[config.mk]
export PLATFORM = ihp-sg13g2
export DESIGN_NAME = rob_retire_unit
export DESIGN_NICKNAME = d
export VERILOG_FILES = /design/src/rtl/rob_retire_unit.sv
export SDC_FILE = /design/constraint.sdc
export NUM_CORES = 1
export LEC_CHECK = 0
export ABC_CLOCK_PERIOD_IN_PS = 2000
export BUFFER_PORTS_ARGS = -buffer_cell sg13g2_buf_2
export CORE_ASPECT_RATIO = 0.6
export CORE_MARGIN = 20
export CORE_UTILIZATION = 30
export CTS_CLUSTER_SIZE = 4
export DETAILED_ROUTE_END_ITERATION = 7
export GPL_ROUTABILITY_DRIVEN = 0
export SLEW_MARGIN = 20
export SYNTH_ARGS = -nofsm -noshare
export SYNTH_HDL_FRONTEND = slang
export SYNTH_SLANG_ARGS = --single-unit
[constraint.sdc]
create_clock -name clk -period 2 [get_ports clk]
set_clock_uncertainty 0.05 [all_clocks]
set_input_delay 0.3 -clock clk [delete_from_list [all_inputs] [get_ports clk]]
set_output_delay 0.3 -clock clk [all_outputs]
set_load 0.01 [all_outputs]
[src/rtl/rob_retire_unit.sv]
// In-order reorder buffer: rename allocates at the tail, writeback marks entries done,
// and up to two entries retire per cycle from the head, freeing their displaced pregs.
module rob_retire_unit #(
    parameter int DEPTH    = 16,
    parameter int PREG_W   = 6,
    parameter int NUM_PREG = 64,
    parameter int IDX_W    = $clog2(DEPTH)
) (
    input  logic                clk,
    input  logic                rstn,
    input  logic                alloc_valid,
    input  logic                alloc_has_dest,
    input  logic [PREG_W-1:0]   alloc_dr_p,
    input  logic [PREG_W-1:0]   alloc_old_dr,
    output logic                alloc_ready,
    output logic [IDX_W-1:0]    alloc_rob_idx,
    input  logic                cmp0_valid,
    input  logic [IDX_W-1:0]    cmp0_idx,
    input  logic                cmp1_valid,
    input  logic [IDX_W-1:0]    cmp1_idx,
    output logic [NUM_PREG-1:0] retire_from_ROB,
    output logic [1:0]          retire_count,
    output logic [IDX_W:0]      rob_count,
    output logic                rob_empty
);

    localparam int CW = IDX_W + 1;

    logic [CW-1:0]       head_q, head_d;
    logic [CW-1:0]       tail_q, tail_d;
    logic [CW-1:0]       count_q, count_d;
    logic [DEPTH-1:0]    valid_q, valid_d;
    logic [DEPTH-1:0]    done_q, done_d;
    logic [DEPTH-1:0]    has_dest_q, has_dest_d;
    logic [PREG_W-1:0]   dr_p_q [DEPTH];
    logic [PREG_W-1:0]   dr_p_d [DEPTH];
    logic [PREG_W-1:0]   old_dr_q [DEPTH];
    logic [PREG_W-1:0]   old_dr_d [DEPTH];
    logic [NUM_PREG-1:0] free_q, free_d;
    logic [1:0]          rcnt_q, rcnt_d;

    logic [IDX_W-1:0] head_idx;
    logic [IDX_W-1:0] head1_idx;
    logic [IDX_W-1:0] tail_idx;
    logic             alloc_fire;
    logic             ret0;
    logic             ret1;
    logic [1:0]       ret_n;

    assign head_idx   = head_q[IDX_W-1:0];
    assign head1_idx  = head_idx + IDX_W'(1);
    assign tail_idx   = tail_q[IDX_W-1:0];

    // No same-cycle bypass: a full ROB refuses allocation even while it retires.
    assign alloc_ready   = rstn & (count_q < CW'(DEPTH));
    assign alloc_fire    = alloc_valid & alloc_ready;
    assign alloc_rob_idx = tail_idx;

    assign ret0  = valid_q[head_idx] & done_q[head_idx];
    assign ret1  = ret0 & valid_q[head1_idx] & done_q[head1_idx];
    assign ret_n = {1'b0, ret0} + {1'b0, ret1};

    assign retire_from_ROB = free_q;
    assign retire_count    = rcnt_q;
    assign rob_count       = count_q;
    assign rob_empty       = (count_q == '0);

    always_comb begin
        valid_d    = valid_q;
        done_d     = done_q;
        has_dest_d = has_dest_q;
        dr_p_d     = dr_p_q;
        old_dr_d   = old_dr_q;
        free_d     = '0;

        // Completions to entries that are not live are dropped.
        if (cmp0_valid && valid_q[cmp0_idx]) begin
            done_d[cmp0_idx] = 1'b1;
        end
        if (cmp1_valid && valid_q[cmp1_idx]) begin
            done_d[cmp1_idx] = 1'b1;
        end

        if (ret0) begin
            valid_d[head_idx] = 1'b0;
            done_d[head_idx]  = 1'b0;
            if (has_dest_q[head_idx] && (old_dr_q[head_idx] != '0)) begin
                free_d[old_dr_q[head_idx]] = 1'b1;
            end
        end
        if (ret1) begin
            valid_d[head1_idx] = 1'b0;
            done_d[head1_idx]  = 1'b0;
            if (has_dest_q[head1_idx] && (old_dr_q[head1_idx] != '0)) begin
                free_d[old_dr_q[head1_idx]] = 1'b1;
            end
        end

        // The tail slot is never live when alloc_ready is high, so this cannot
        // collide with a completion or retirement of the same slot.
        if (alloc_fire) begin
            valid_d[tail_idx]    = 1'b1;
            done_d[tail_idx]     = 1'b0;
            has_dest_d[tail_idx] = alloc_has_dest;
            dr_p_d[tail_idx]     = alloc_dr_p;
            old_dr_d[tail_idx]   = alloc_old_dr;
        end

        tail_d  = tail_q + CW'(alloc_fire);
        head_d  = head_q + CW'(ret_n);
        count_d = count_q + CW'(alloc_fire) - CW'(ret_n);
        rcnt_d  = ret_n;
    end

    always_ff @(posedge clk) begin
        if (!rstn) begin
            head_q     <= '0;
            tail_q     <= '0;
            count_q    <= '0;
            valid_q    <= '0;
            done_q     <= '0;
            has_dest_q <= '0;
            free_q     <= '0;
            rcnt_q     <= '0;
            for (int i = 0; i < DEPTH; i++) begin
                dr_p_q[i]   <= '0;
                old_dr_q[i] <= '0;
            end
        end else begin
            head_q     <= head_d;
            tail_q     <= tail_d;
            count_q    <= count_d;
            valid_q    <= valid_d;
            done_q     <= done_d;
            has_dest_q <= has_dest_d;
            free_q     <= free_d;
            rcnt_q     <= rcnt_d;
            dr_p_q     <= dr_p_d;
            old_dr_q   <= old_dr_d;
        end
    end

endmodule

Word level (Yosys, flattened, before mapping)
Cells that the tools add are included.

storage, ports and cells
  register bits = 225
  input port bits = 26
  output and inout bits = 77

operators by class
  add/sub/neg operators = 6
  $lt $le $gt $ge = 19
  muxes and demuxes = 52
  bitwise gates (word level) = 20
  reduce and logical (&&, ||, !) cells = 15

operators by type and width
  operator                                                               count
  64-bit 2-to-1 mux                                                      4
  16-bit 2-to-1 mux                                                      8
  96-bit bitwise mux                                                     1
  16-bit AND                                                             5
  64-bit bitwise OR                                                      1
  6-bit binary-select mux with 4-bit select                              2
  16-bit NOT                                                             3
  16-bit bitwise OR                                                      3
  1-bit binary-select mux with 4-bit select                              8
  6-bit 2-to-1 mux                                                       5
  4-bit by 5-bit < comparator with 1-bit output, second input constant   5
  6-bit demux with 4-bit select                                          1
  1-bit demux with 4-bit select                                          5
  4-bit by 1-bit >= comparator with 1-bit output, second input constant  5
  16-bit bitwise mux                                                     1
  5-bit >= comparator, second input constant                             3
  1-bit 2-to-1 mux                                                       15
  4-bit NOT with 5-bit output                                            3
  6-bit by 7-bit < comparator with 1-bit output, second input constant   2
  1-bit demux with 6-bit select                                          2
  6-bit by 1-bit >= comparator with 1-bit output, second input constant  2
  1-bit logical AND                                                      12
  6-bit nonzero test                                                     2
  5-bit by 1-bit adder with 5-bit output                                 2
  other kinds (8)                                                        12

Logic depth before layout (Yosys ltp)
Gate-level depths: netlist (run 1).

  word-level depth = 14
  gate-level depth with buffers = 11
  depth with buffers taken out = 7

Worst setup path before layout (run 1)
No wires, ideal clock.

  path type = register to register
  start = register head_q[1]
  end = register free_q[12], in the netlist retire_from_ROB[12]
  setup time = 129 ps
  arrival time = 1462 ps
  required time = 1821 ps
  setup slack = 359 ps
  stages on the path, launching flop included = 11
  buffers on the path = 4
  path through = dfrbpq_1 -> buf_16 -> buf_16 -> buf_8 -> buf_4 -> mux4_1 -> mux4_1 -> or2_1 -> nor2_1 -> nand2_1 -> o21ai_1

between the ends
  word-level cells in the longest chain between the ends = 13
  elaborated cells between the ends (all ways) = 43
  classes of those cells = add/sub: 1; order compare: 4; mux: 26; bitwise: 6; reduce/logical: 6

RTL lines
  what                                                                                                    RTL line  RTL
  start, declared                                                                                         29        logic [CW-1:0] head_q, head_d;
  start signal, assigned                                                                                  117       head_q <= '0;
  start signal, assigned                                                                                  130       head_q <= head_d;
  parallel branches: the longest is 12 deep, another holds 6-bit by 7-bit < comparator with 1-bit output  --
  64-bit 2-to-1 mux *                                                                                     91        if (ret1) begin
  end signal, assigned                                                                                    136       free_q <= free_d;
  end, declared                                                                                           39        logic [NUM_PREG-1:0] free_q, free_d;

Every way passes the cells marked *. The select of a mux whose other input is x is not followed.
A chain may end at the register's enable or synchronous reset.

Worst setup path in the final report (run 1)
  start = register head_q[1]
  end = register free_q[25], in the netlist retire_from_ROB[25]

Same word-level chain as after synthesis.

==> key figures, run 1 <==
Power and ir drop
  – NetSw: around 0.0028 W
  – Leak Pwr: 3080 nW
  – Comb pwr share: 12.6%
  – Int Pwr: 0.0118 W
  – Max IR drop VDD: 12100 uV
  – Sw frac: 18.9%
  – Flop pwr share: roughly 43%
  – Total power per unit cell area: 486 nW/um2
  – Clock power share: 44.9%

Setup path
  – Worst Setup SP: head_q[1]
  – Critical Path RT: ~2.1 ns
  – Cells along the critical path: buf_2, buf_1, mux4_1, mux2_1, nor2_1, nor4_2, buf_2, buf_1, nand3_1, buf_4, o21ai_1
  – Slowest CP cell: dfrbpq_2
  – Critical path arrival: 2.00 ns
  – CP Class: flop to flop
  – Crit-path leading delay family: buffers and inverters
  – Crit path largest cell delay: 0.25 ns
  – Crit path max fanout: 8
  – CP endpoint kind: flop
  – Critical path buffers and inverters: 5
  – Critical Path Start Type: flop
  – Worst R2R Start: head_q[1]

STA
  – Unrepaired setup endpoints after global routing: yes
  – Slew HR: 73.5%
  – Setup_tns: 0 ns
  – Fin Hold WS: 0.177 ns
  – Final Hold Viols: 0
  – Min Tclk post-route: 1.91 ns
  – Max-fanout violation count: 0
  – Final period util: a little over nine tenths
  – Setup-failing EPs final: 0
  – Worst slew pin tran: 0.664 ns
  – Max Slew Vio Count: 0
  – Max Clock Freq: roughly 520 MHz
  – Setup ws final: approximately 0.087 ns

Synthesis
  – Synth area leaders: dfrbpq_1, mux4_1, nand2_1
  – Main synth FF type: dfrbpq_1
  – Yosys warning count: 1
  – Sequential fraction of the synthesis area: 46.7%
  – Synth cell types: 41
  – Yosys top cell by area: dfrbpq_1
  – Post-synth top cells: dfrbpq_1, nand2_1, o21ai_1
  – Yosys reg bits: 222
  – Most instantiated library cell after synthesis: dfrbpq_1
  – Area share of the largest cell type after synthesis: 46.7%
  – Post-synthesis average cell area: 17.2 um2
  – Mapped Area: roughly 23000 um2
  – Mapped Cells: 1354

Cells and area
  – Multi-input gate area: 10900 um2
  – Diode count: 0
  – Final #Nets: 1880
  – Share of cells above drive strength 1: 15.8%
  – Fill cells: ~4600
  – Design area: 30000 um2
  – Area delta synth->final: 28.8%
  – Fin util: 39.4%
  – FF/Latch Area: 10900 um2

Floorplan
  – Die area: a little over 100000 um2
  – CORE AREA: 76100 um2
  – Die Y: 256 um
  – Initial core utilization: 30.6%
  – Row cnt: 56
  – Well Taps: 0
  – Die W: roughly 400 um
  – # IOs: 103

Drt
  – Routed vias: 11500
  – DRC viols: 0
  – Drt wl/cell: 33.4 um
  – DR pass1 iterations: 5
  – DRT antenna net count: 0
  – Initial DRC count: 585
  – Final wirelength: 61.8 mm
  – Vias per inst: 6.22

Clock tree
  – Clock Latency Late Sink: approximately 0.28 ns
  – H-Tree Level Count: 3
  – Clock Tree Buf Depth: 3
  – CTS buffer count: 65
  – Clock root cell: buf_16
  – # hold bufs at CTS: 0
  – Clock Sinks: roughly 220
  – Clk pin slew, worst setup/hold paths: 0.02 ns
  – CTS tree: built

GRT
  – Antenna violations before repair: 0
  – First-pass GRT wire length: 91.0 mm
  – Tot GR Track Use: 7.79%
  – Pin count of the biggest net entering global routing: 9
  – Total gr overflow: 0
  – Vias in the first global route: 11900

Placement
  – Pre-CTS WS: -0.0933 ns
  – Hpwl dp: 47.8 mm
  – I/O Buffers: 95
  – Placed cell area: 26800 um2

Min path
  – Worst Hold Launch: alloc_has_dest
  – Worst min-delay path category: primary input to flop

Job
  – Max-Cap Viols: 0

Status
  – Status: completed
-- area by class of cell --
| type | instances | share of cell area [%] |
|---|---|---|
| clock inverters | 1 | 0.0242 |
| clock buffers | 65 | 9.83 |
| multi-input cells | 977 | 36.5 |
| tie cells | 223 | 5.40 |
| inverters | 18 | 0.357 |
| repair buffers | 347 | 11.7 |
| flip-flops and latches | 222 | 36.3 |
-- metal layers --
layer	global-route usage (%)	routed length, um	vias up
Metal1	-	-	5767
Metal2	15.6	26500	5399
Metal3	15.1	32700	335
Metal4	0.175	1970	27
Metal5	0.212	687	-
-- worst min-delay path: stages --
cell and delay [ns]:
buf_2 0.07, nand2_1 0.04, a21oi_1 0.06
-- cells by family (layout without fill, tap and decap cells) --
kind of cell    after synthesis  count (layout)  synth area share, %
xor+xnor                      7               7                0.436
other cells                   2             223               0.0623
simple gates                535             535                 19.9
flops                       222             222                 46.7
mux                          88              88                 12.1
compound gates              347             347                 14.4
buf+inv                     153             431                 6.52
-- through the flow --
stage	std cells	power (W)
after floorplan	1575	0.00759
after global placement	1776	0.00797
after detailed placement	1776	0.00800
after CTS	1845	0.0145
after global routing	1853	0.0149
final	1853	0.0146
-- power by group through the flow --
stage | clock (W) | sequential [W] | combinational [W]
3_3_place_gp | 0 | 0.00623 | 0.00174
2_1_floorplan | 0 | 0.00621 | 0.00138
4_1_cts | 0.00656 | 0.00619 | 0.00178
6_report | 0.00655 | 0.00619 | 0.00184
5_1_grt | 0.00677 | 0.00620 | 0.00195
3_5_place_dp | 0 | 0.00623 | 0.00177
-- path summary, 6_finish.rpt --
check | end | slack [ns] | cells past startpoint
worst max-delay path | retire_from_ROB[25] | 0.09 | 11
worst min register to register | old_dr_q[74] | 0.26 | 2
worst max register to register | retire_from_ROB[25] | 0.09 | 11
worst min-delay path | has_dest_q[14] | 0.18 | 3
-- what timing repair did --
action,4_1_cts,5_1_grt
endpoints found under the hold margin,0,0
setup buffers,3,8
resized for setup,2,19
endpoints found under the setup margin,47,72
pin swaps,3,7
gates cloned,0,0
-- registers in the layout (all words and copies together) (netlist names) --
name and cells:
done_q 16, has_dest_q 16, head_q 4, old_dr_q 96, retire_count 2, retire_from_ROB 63
rob_count 5, tail_q 4, valid_q 16
-- cells in the final DEF, fill, tap and decap left out, types with 35 or more instances in the layout --
cell type | netlist | layout
nand2_1 | 212 | 212
a21oi_1 | 136 | 136
nand2b_1 | 57 | 56
nor2_1 | 75 | 72
buf_8 | 9 | 35
buf_2 | 22 | 136
o21ai_1 | 162 | 162
buf_16 | 3 | 65
and2_1 | 42 | 42
tiehi | 1 | 222
dfrbpq_1 | 222 | 220
mux4_1 | 61 | 61
buf_1 | 83 | 154
Power figures use the tool's default switching activity.
==> inputs of run 2 (changes only) <==
GPL_TIMING_DRIVEN = 0   (was not set)
==> run 2 against run 1 <==
The run now ends with setup timing unresolved. Sequential cell count stayed put. Global-route usage is 1.4 points higher. Final cell count is 3.0% higher. Highest routed layer unchanged. First-iteration DRC count is 42% higher. Clock-buffer cell count stayed put. Design area is 6.7% higher. Largest cell class unchanged. Utilization is 2.7 points higher. Non-clock buffer count is 54 higher. Sequential share of layout area is 2.3 points lower. Hold slack better by 0.050 ns. Power is 4.3% higher. Via count is 7.8% higher.
==> key figures, run 2 (same netlist as run 1, synthesis figures left out) <==
Status
  – Status: finished with violations (was completed)
  – Failing checks: setup timing

Setup path
  – CP endpoint kind: flop (unchanged)
  – Critical Path RT: 2.09 ns (about the same)
  – R2r worst-path depth: 16 (was 11)
  – R2R Setup Slk: -0.08 ns (was 0.09 ns)
  – Crit path max fanout: 8 (unchanged)
  – Critical Path Start Type: flop (unchanged)
  – Critical path arrival: 2.18 ns (was 2.00 ns)
  – CP Class: flop to flop (unchanged)

Clock tree
  – CTS buffer count: 65 (unchanged)
  – Clock Tree Buf Depth: 3 (unchanged)
  – Clock root cell: buf_16 (unchanged)
  – # hold bufs at CTS: 0 (unchanged)
  – H-Tree Level Count: 3 (unchanged)
  – Clk pin slew, worst setup/hold paths: 0.02 ns (about the same)
  – Clock Latency Late Sink: 0.29 ns (was 0.28 ns)
  – Clock Sinks: 222 (unchanged)
  – CTS tree: built (unchanged)

Cells and area
  – Commonest non-fill, non-tap cell in the layout: tiehi (unchanged)
  – Most frequent cells in the layout: tiehi, dfrbpq_1, nand2_1 (unchanged)
  – Biggest register: old_dr_q (unchanged)
  – Share of cells above drive strength 1: 21.4% (was 15.8%)
  – Final #Nets: 1934 (was 1880)
  – Design area: 32000 um2 (was 30000 um2)
  – Area delta synth->final: 37.4% (was 28.8%)
  – Fin util: 42.1% (was 39.4%)
  – Max FFs per register: 96 (unchanged)
  – Fill cells: 4470 (was 4606)

Placement
  – Placed cell area: 26300 um2 (was 26800 um2)
  – I/O Buffers: 83 (was 95)
  – Pre-CTS WS: -1.56 ns (was -0.0933 ns)
  – Hpwl dp: 56.7 mm (was 47.8 mm)

GRT
  – Vias in the first global route: 12500 (was 11900)
  – First-pass GRT wire length: 104 mm (was 91.0 mm)
  – Antenna violations before repair: 0 (unchanged)
  – Pin count of the biggest net entering global routing: 9 (unchanged)
  – Total gr overflow: 0 (unchanged)
  – Tot GR Track Use: 9.21% (was 7.79%)

Drt
  – DRT antenna net count: 0 (unchanged)
  – Drt wl/cell: 38.9 um (was 33.4 um)
  – Final wirelength: 74.2 mm (was 61.8 mm)
  – Routed vias: 12400 (was 11500)
  – Vias per inst: 6.51 (was 6.22)
  – DR pass1 iterations: 5 (unchanged)
  – DRC viols: 0 (unchanged)
  – Initial DRC count: 831 (was 585)

STA
  – Final period util: 104% (was 95.7%)
  – Setup ws final: -0.0820 ns (was 0.0869 ns)
  – Max-fanout violation count: 0 (unchanged)
  – Max Clock Freq: 480 MHz (was 523 MHz)
  – Min Tclk post-route: 2.08 ns (was 1.91 ns)
  – Worst slew pin tran: 0.410 ns (was 0.664 ns)
  – Final Hold Viols: 0 (unchanged)
  – Unrepaired setup endpoints after global routing: yes (unchanged)
  – Max Slew Vio Count: 0 (unchanged)
  – Slew HR: 83.6% (was 73.5%)
  – Setup_tns: -1.30 ns (was 0 ns)
  – Setup-failing EPs final: 45 (was 0)

Power and ir drop
  – Total power per unit cell area: 475 nW/um2 (was 486 nW/um2)
  – Total power: 0.0152 W (was 0.0146 W)
  – Max IR drop VDD: 11700 uV (was 12100 uV)
  – Leak Pwr: 3020 nW (was 3080 nW)

Floorplan
  – Row cnt: 56 (unchanged)
  – Well Taps: 0 (unchanged)
  – Die area: 102000 um2 (unchanged)
  – Initial core utilization: 30.6% (unchanged)
  – # IOs: 103 (unchanged)
  – Die Y: 256 um (unchanged)
  – CORE AREA: 76100 um2 (unchanged)
  – Die W: 400 um (unchanged)

Job
  – Max-Cap Viols: 0 (unchanged)

Min path
  – Worst hold path depth: 3 (unchanged)
  – Worst min-delay path category: primary input to flop (unchanged)
-- run 2: through the flow --
stage | hold WS (ns) | std cells
2_1_floorplan | 0.232 | 1575
3_3_place_gp | 0.245 | 1658
3_5_place_dp | 0.254 | 1752
4_1_cts | 0.184 | 1882
5_1_grt | 0.209 | 1907
6_report | 0.227 | 1909
-- run 2: repair_timing --
action	in CTS	in global routing
endpoints found under the setup margin	183	136
pin swaps	42	34
setup buffers	70	27
resized for setup	169	85
-- run 2: cell type report --
type / count / area (um2) / share of cell area (%)
diodes: 2 / 10.9 / 0.0340
plain buffers: 128 / 1650 / 5.17
clock buffers: 65 / 2950 / 9.21
clock inverters: 1 / 7.26 / 0.0227
inverters: 18 / 120 / 0.374
multi-input cells: 977 / 11200 / 35.1
flip-flops and latches: 222 / 10900 / 34.0
tie cells: 223 / 1620 / 5.06
repair buffers: 273 / 3550 / 11.1
-- run 2: where the power goes --
| part | total, W | switching, W | internal, W |
|---|---|---|---|
| Combinational | 0.00244 | 0.00109 | 0.00135 |
| Clock | 0.00658 | 0.00188 | 0.00471 |
| Sequential | 0.00619 | 0.0000578 | 0.00613 |
| Total | 0.0152 | 0.00303 | 0.0122 |
-- run 2: path summary, 6_finish.rpt --
check	start	end
min	alloc_old_dr[4]	old_dr_q[28]
min reg2reg	old_dr_q[74]	old_dr_q[74]
max reg2reg	head_q[1]	retire_from_ROB[4]
max	head_q[1]	retire_from_ROB[4]
-- run 2: per-layer routing --
metal	track usage [%]	up-vias	routed length, um
Metal1	-	5877	-
Metal3	17.7	629	38300
Metal5	1.07	-	2870
Metal2	17.5	5825	29400
Metal4	0.353	91	3670
-- run 2: critical path: stages, from the launching register on --
cell and delay, ns:
dfrbpq_2 0.20, buf_16 0.08, buf_16 0.07, buf_16 0.07
buf_16 0.08, buf_16 0.08, buf_16 0.08, buf_16 0.08
buf_16 0.08, mux4_1 0.16, mux4_1 0.29, nand2b_1 0.15
buf_2 0.14, nor2_2 0.09, buf_2 0.11, nand2_1 0.07
o21ai_1 0.05
==> inputs of run 3 (changes only) <==
ABC_AREA = 1   (was not set)
==> run 3 against run 2 <==
The run still ends with setup timing unresolved. Utilization rose by 1.8 points. Worst setup slack worse by 0.19 ns. Sequential cell count did not move. Wire length is essentially flat. Fmax decreased by 8.3%.
==> key figures, run 3 <==
Floorplan
  – Initial core utilization: 31.0% (was 30.6%)
  – # IOs: 103 (unchanged)
  – Die Y: 251 um (was 256 um)
  – Well Taps: 0 (unchanged)
  – Die W: 391 um (was 400 um)
  – Die area: 97900 um2 (was 102000 um2)
  – Row cnt: 54 (was 56)
  – CORE AREA: 71500 um2 (was 76100 um2)

STA
  – Max-fanout violation count: 0 (unchanged)
  – Slew HR: 82.6% (was 83.6%)
  – Final period util: 114% (was 104%)
  – Setup-failing EPs final: 85 (was 45)
  – Max Clock Freq: 440 MHz (was 480 MHz)
  – Min Tclk post-route: 2.27 ns (was 2.08 ns)
  – Max Slew Vio Count: 0 (unchanged)
  – Setup_tns: -13.45 ns (was -1.30 ns)
  – Setup ws final: -0.271 ns (was -0.0820 ns)
  – Final Hold Viols: 0 (unchanged)
  – Unrepaired setup endpoints after global routing: yes (unchanged)
  – Worst slew pin tran: 0.437 ns (was 0.410 ns)

Cells and area
  – Max FFs per register: 96 (unchanged)
  – Fill cells: 4279 (was 4470)
  – Design area: 31300 um2 (was 32000 um2)
  – Diode count: 0 (was 2)
  – Most frequent cells in the layout: tiehi, dfrbpq_1, a21oi_1 (was tiehi, dfrbpq_1, nand2_1)
  – Share of cells above drive strength 1: 22.9% (was 21.4%)
  – Commonest non-fill, non-tap cell in the layout: tiehi (unchanged)
  – Area delta synth->final: 41.4% (was 37.4%)
  – Final #Nets: 2129 (was 1934)
  – Biggest register: old_dr_q (unchanged)
  – Fin util: 43.8% (was 42.1%)

Synthesis
  – Synth cell types: 34 (was 41)
  – Most instantiated library cell after synthesis: a21oi_1 (was dfrbpq_1)
  – Post-synthesis average cell area: 14.4 um2 (was 17.2 um2)
  – Synth area leaders: dfrbpq_1, a21oi_1, nand2_1 (was dfrbpq_1, mux4_1, nand2_1)
  – Main synth FF type: dfrbpq_1 (unchanged)
  – Yosys top cell by area: dfrbpq_1 (unchanged)
  – Area share of the largest cell type after synthesis: 49.1% (was 46.7%)
  – Yosys warning count: 1 (unchanged)
  – Mapped Cells: 1535 (was 1354)
  – Mapped Area: 22200 um2 (was 23300 um2)
  – Sequential fraction of the synthesis area: 49.1% (was 46.7%)
  – Post-synth top cells: a21oi_1, dfrbpq_1, nand2_1 (was dfrbpq_1, nand2_1, o21ai_1)
  – Yosys reg bits: 222 (unchanged)

Drt
  – Initial DRC count: 1347 (was 831)
  – DR pass1 iterations: 5 (unchanged)
  – Final wirelength: 74.2 mm (about the same)
  – DRC viols: 0 (unchanged)
  – DRT antenna net count: 0 (unchanged)
  – Routed vias: 13700 (was 12400)
  – Drt wl/cell: 35.3 um (was 38.9 um)
  – Vias per inst: 6.53 (was 6.51)

Setup path
  – Crit path max fanout: 8 (unchanged)
  – CP Class: flop to flop (unchanged)
  – CP endpoint kind: flop (unchanged)
  – Critical Path Start Type: flop (unchanged)
  – Critical path arrival: 2.36 ns (was 2.18 ns)
  – Critical Path RT: 2.09 ns (about the same)

GRT
  – Pin count of the biggest net entering global routing: 11 (was 9)
  – Tot GR Track Use: 9.62% (was 9.21%)
  – Vias in the first global route: 13200 (was 12500)
  – Antenna violations before repair: 0 (unchanged)
  – Total gr overflow: 0 (unchanged)
  – First-pass GRT wire length: 106 mm (was 104 mm)

Clock tree
  – CTS buffer count: 65 (unchanged)
  – H-Tree Level Count: 3 (unchanged)
  – Clock Tree Buf Depth: 3 (unchanged)
  – Clock Sinks: 222 (unchanged)
  – Clock Latency Late Sink: 0.28 ns (was 0.29 ns)
  – CTS tree: built (unchanged)
  – Clock root cell: buf_16 (unchanged)
  – Clk pin slew, worst setup/hold paths: 0.02 ns (about the same)

Placement
  – Hpwl dp: 56.5 mm (was 56.7 mm)
  – Placed cell area: 25200 um2 (was 26300 um2)
  – I/O Buffers: 87 (was 83)
  – Pre-CTS WS: -1.41 ns (was -1.56 ns)

Power and ir drop
  – Leak Pwr: 2740 nW (was 3020 nW)
  – Total power per unit cell area: 417 nW/um2 (was 475 nW/um2)
  – Max IR drop VDD: 6810 uV (was 11700 uV)

Job
  – Max-Cap Viols: 0 (unchanged)

Min path
  – Worst min-delay path category: primary input to flop (unchanged)

Status
  – Status: finished with violations (unchanged)
  – Failing checks: setup timing (unchanged)
run 3: cell types whose count changed in the layout (fill, tap and decap cells not counted), moves of 25 or more:
cell / before / now
a21oi_1: 133 / 196
nand3_1: 31 / 104
nor2_1: 53 / 85
a22oi_1: 11 / 126
mux2_1: 25 / 0
inv_1: 14 / 108
nand2b_1: 54 / 3
o21ai_1: 162 / 134
mux4_1: 61 / 0
and2_1: 40 / 10
a21oi_2: 4 / 42
run 3: layer usage:
layer | wire, um | vias up | part of all wire, % | GRT usage [%]
Metal1 | - | 6411 | - | -
Metal2 | 30900 | 6176 | 42 | 20.3
Metal3 | 34800 | 989 | 47 | 16.9
Metal4 | 5550 | 140 | 7.5 | 0.515
Metal5 | 2920 | - | 3.9 | 1.05
run 3: metrics by stage:
stage | hold WS (ns) | power, W | cells
floorplan | 0.226 | 0.00634 | 1756
global placement | 0.262 | 0.00645 | 1843
detailed placement | 0.270 | 0.00649 | 1929
CTS | 0.250 | 0.0130 | 2072
global route | 0.265 | 0.0133 | 2102
finish | 0.268 | 0.0131 | 2102
run 3: layout make-up:
class                      instances  area, um2  area share (%)
clock buffer                      65       2950            9.41
inverter                         138        860            2.74
timing repair buffer             288       3550            11.3
clock inverter                     1       7.26          0.0232
tie                              223       1620            5.16
multi-input combinational       1065      10200            32.4
sequential                       222      10900            34.7
buffer                           100       1310            4.18
run 3: what timing repair did:
| item | CTS | global route |
|---|---|---|
| pin swaps | 79 | 83 |
| hold buffers | 0 | 0 |
| endpoints found under the setup margin | 199 | 136 |
| gates resized for setup | 296 | 83 |
| gates cloned | 0 | 0 |
| setup buffers | 93 | 33 |
run 3: logic make-up (layout without fill, tap and decap cells):
family                    after synthesis  after routing  share of synthesized area, %
AOI/OAI and AO/OA                     516            516                          22.6
and+or+nand+nor                       547            547                          20.1
buffers and inverters                 246            592                          8.02
xor gates and xnor gates                2              2                         0.131
other                                   2            223                        0.0655
DFF                                   222            222                          49.1
run 3: path summary, 6_finish.rpt:
kind	start	end	slack, ns	depth (start not counted)
max	head_q[1]	retire_from_ROB[53]	-0.27	22
min	cmp1_valid	done_q[10]	0.27	4
max reg2reg	head_q[1]	retire_from_ROB[53]	-0.27	22
min reg2reg	has_dest_q[15]	has_dest_q[15]	0.29	2
run 3: power by group:
group | internal [W] | switching (W)
clock | 0.00470 | 0.00180
sequential | 0.00606 | 0.0000213
combinational | 0.000132 | 0.000334
total | 0.0109 | 0.00216
run 3: worst max-delay path, stage by stage (launching register included):
cell      delay, ns
dfrbpq_1       0.18
buf_8          0.08
buf_1          0.08
nor2_2         0.07
buf_8          0.09
buf_16         0.08
buf_16         0.08
buf_16         0.08
a22oi_1        0.09
nand3_1        0.13
nand3_1        0.09
nand2_2        0.10
inv_2          0.05
and2_1         0.11
nand2_2        0.08
nand2b_2       0.14
and2_2         0.12
buf_8          0.09
buf_16         0.07
buf_16         0.07
buf_16         0.07
nand3_1        0.06
a21oi_2        0.07
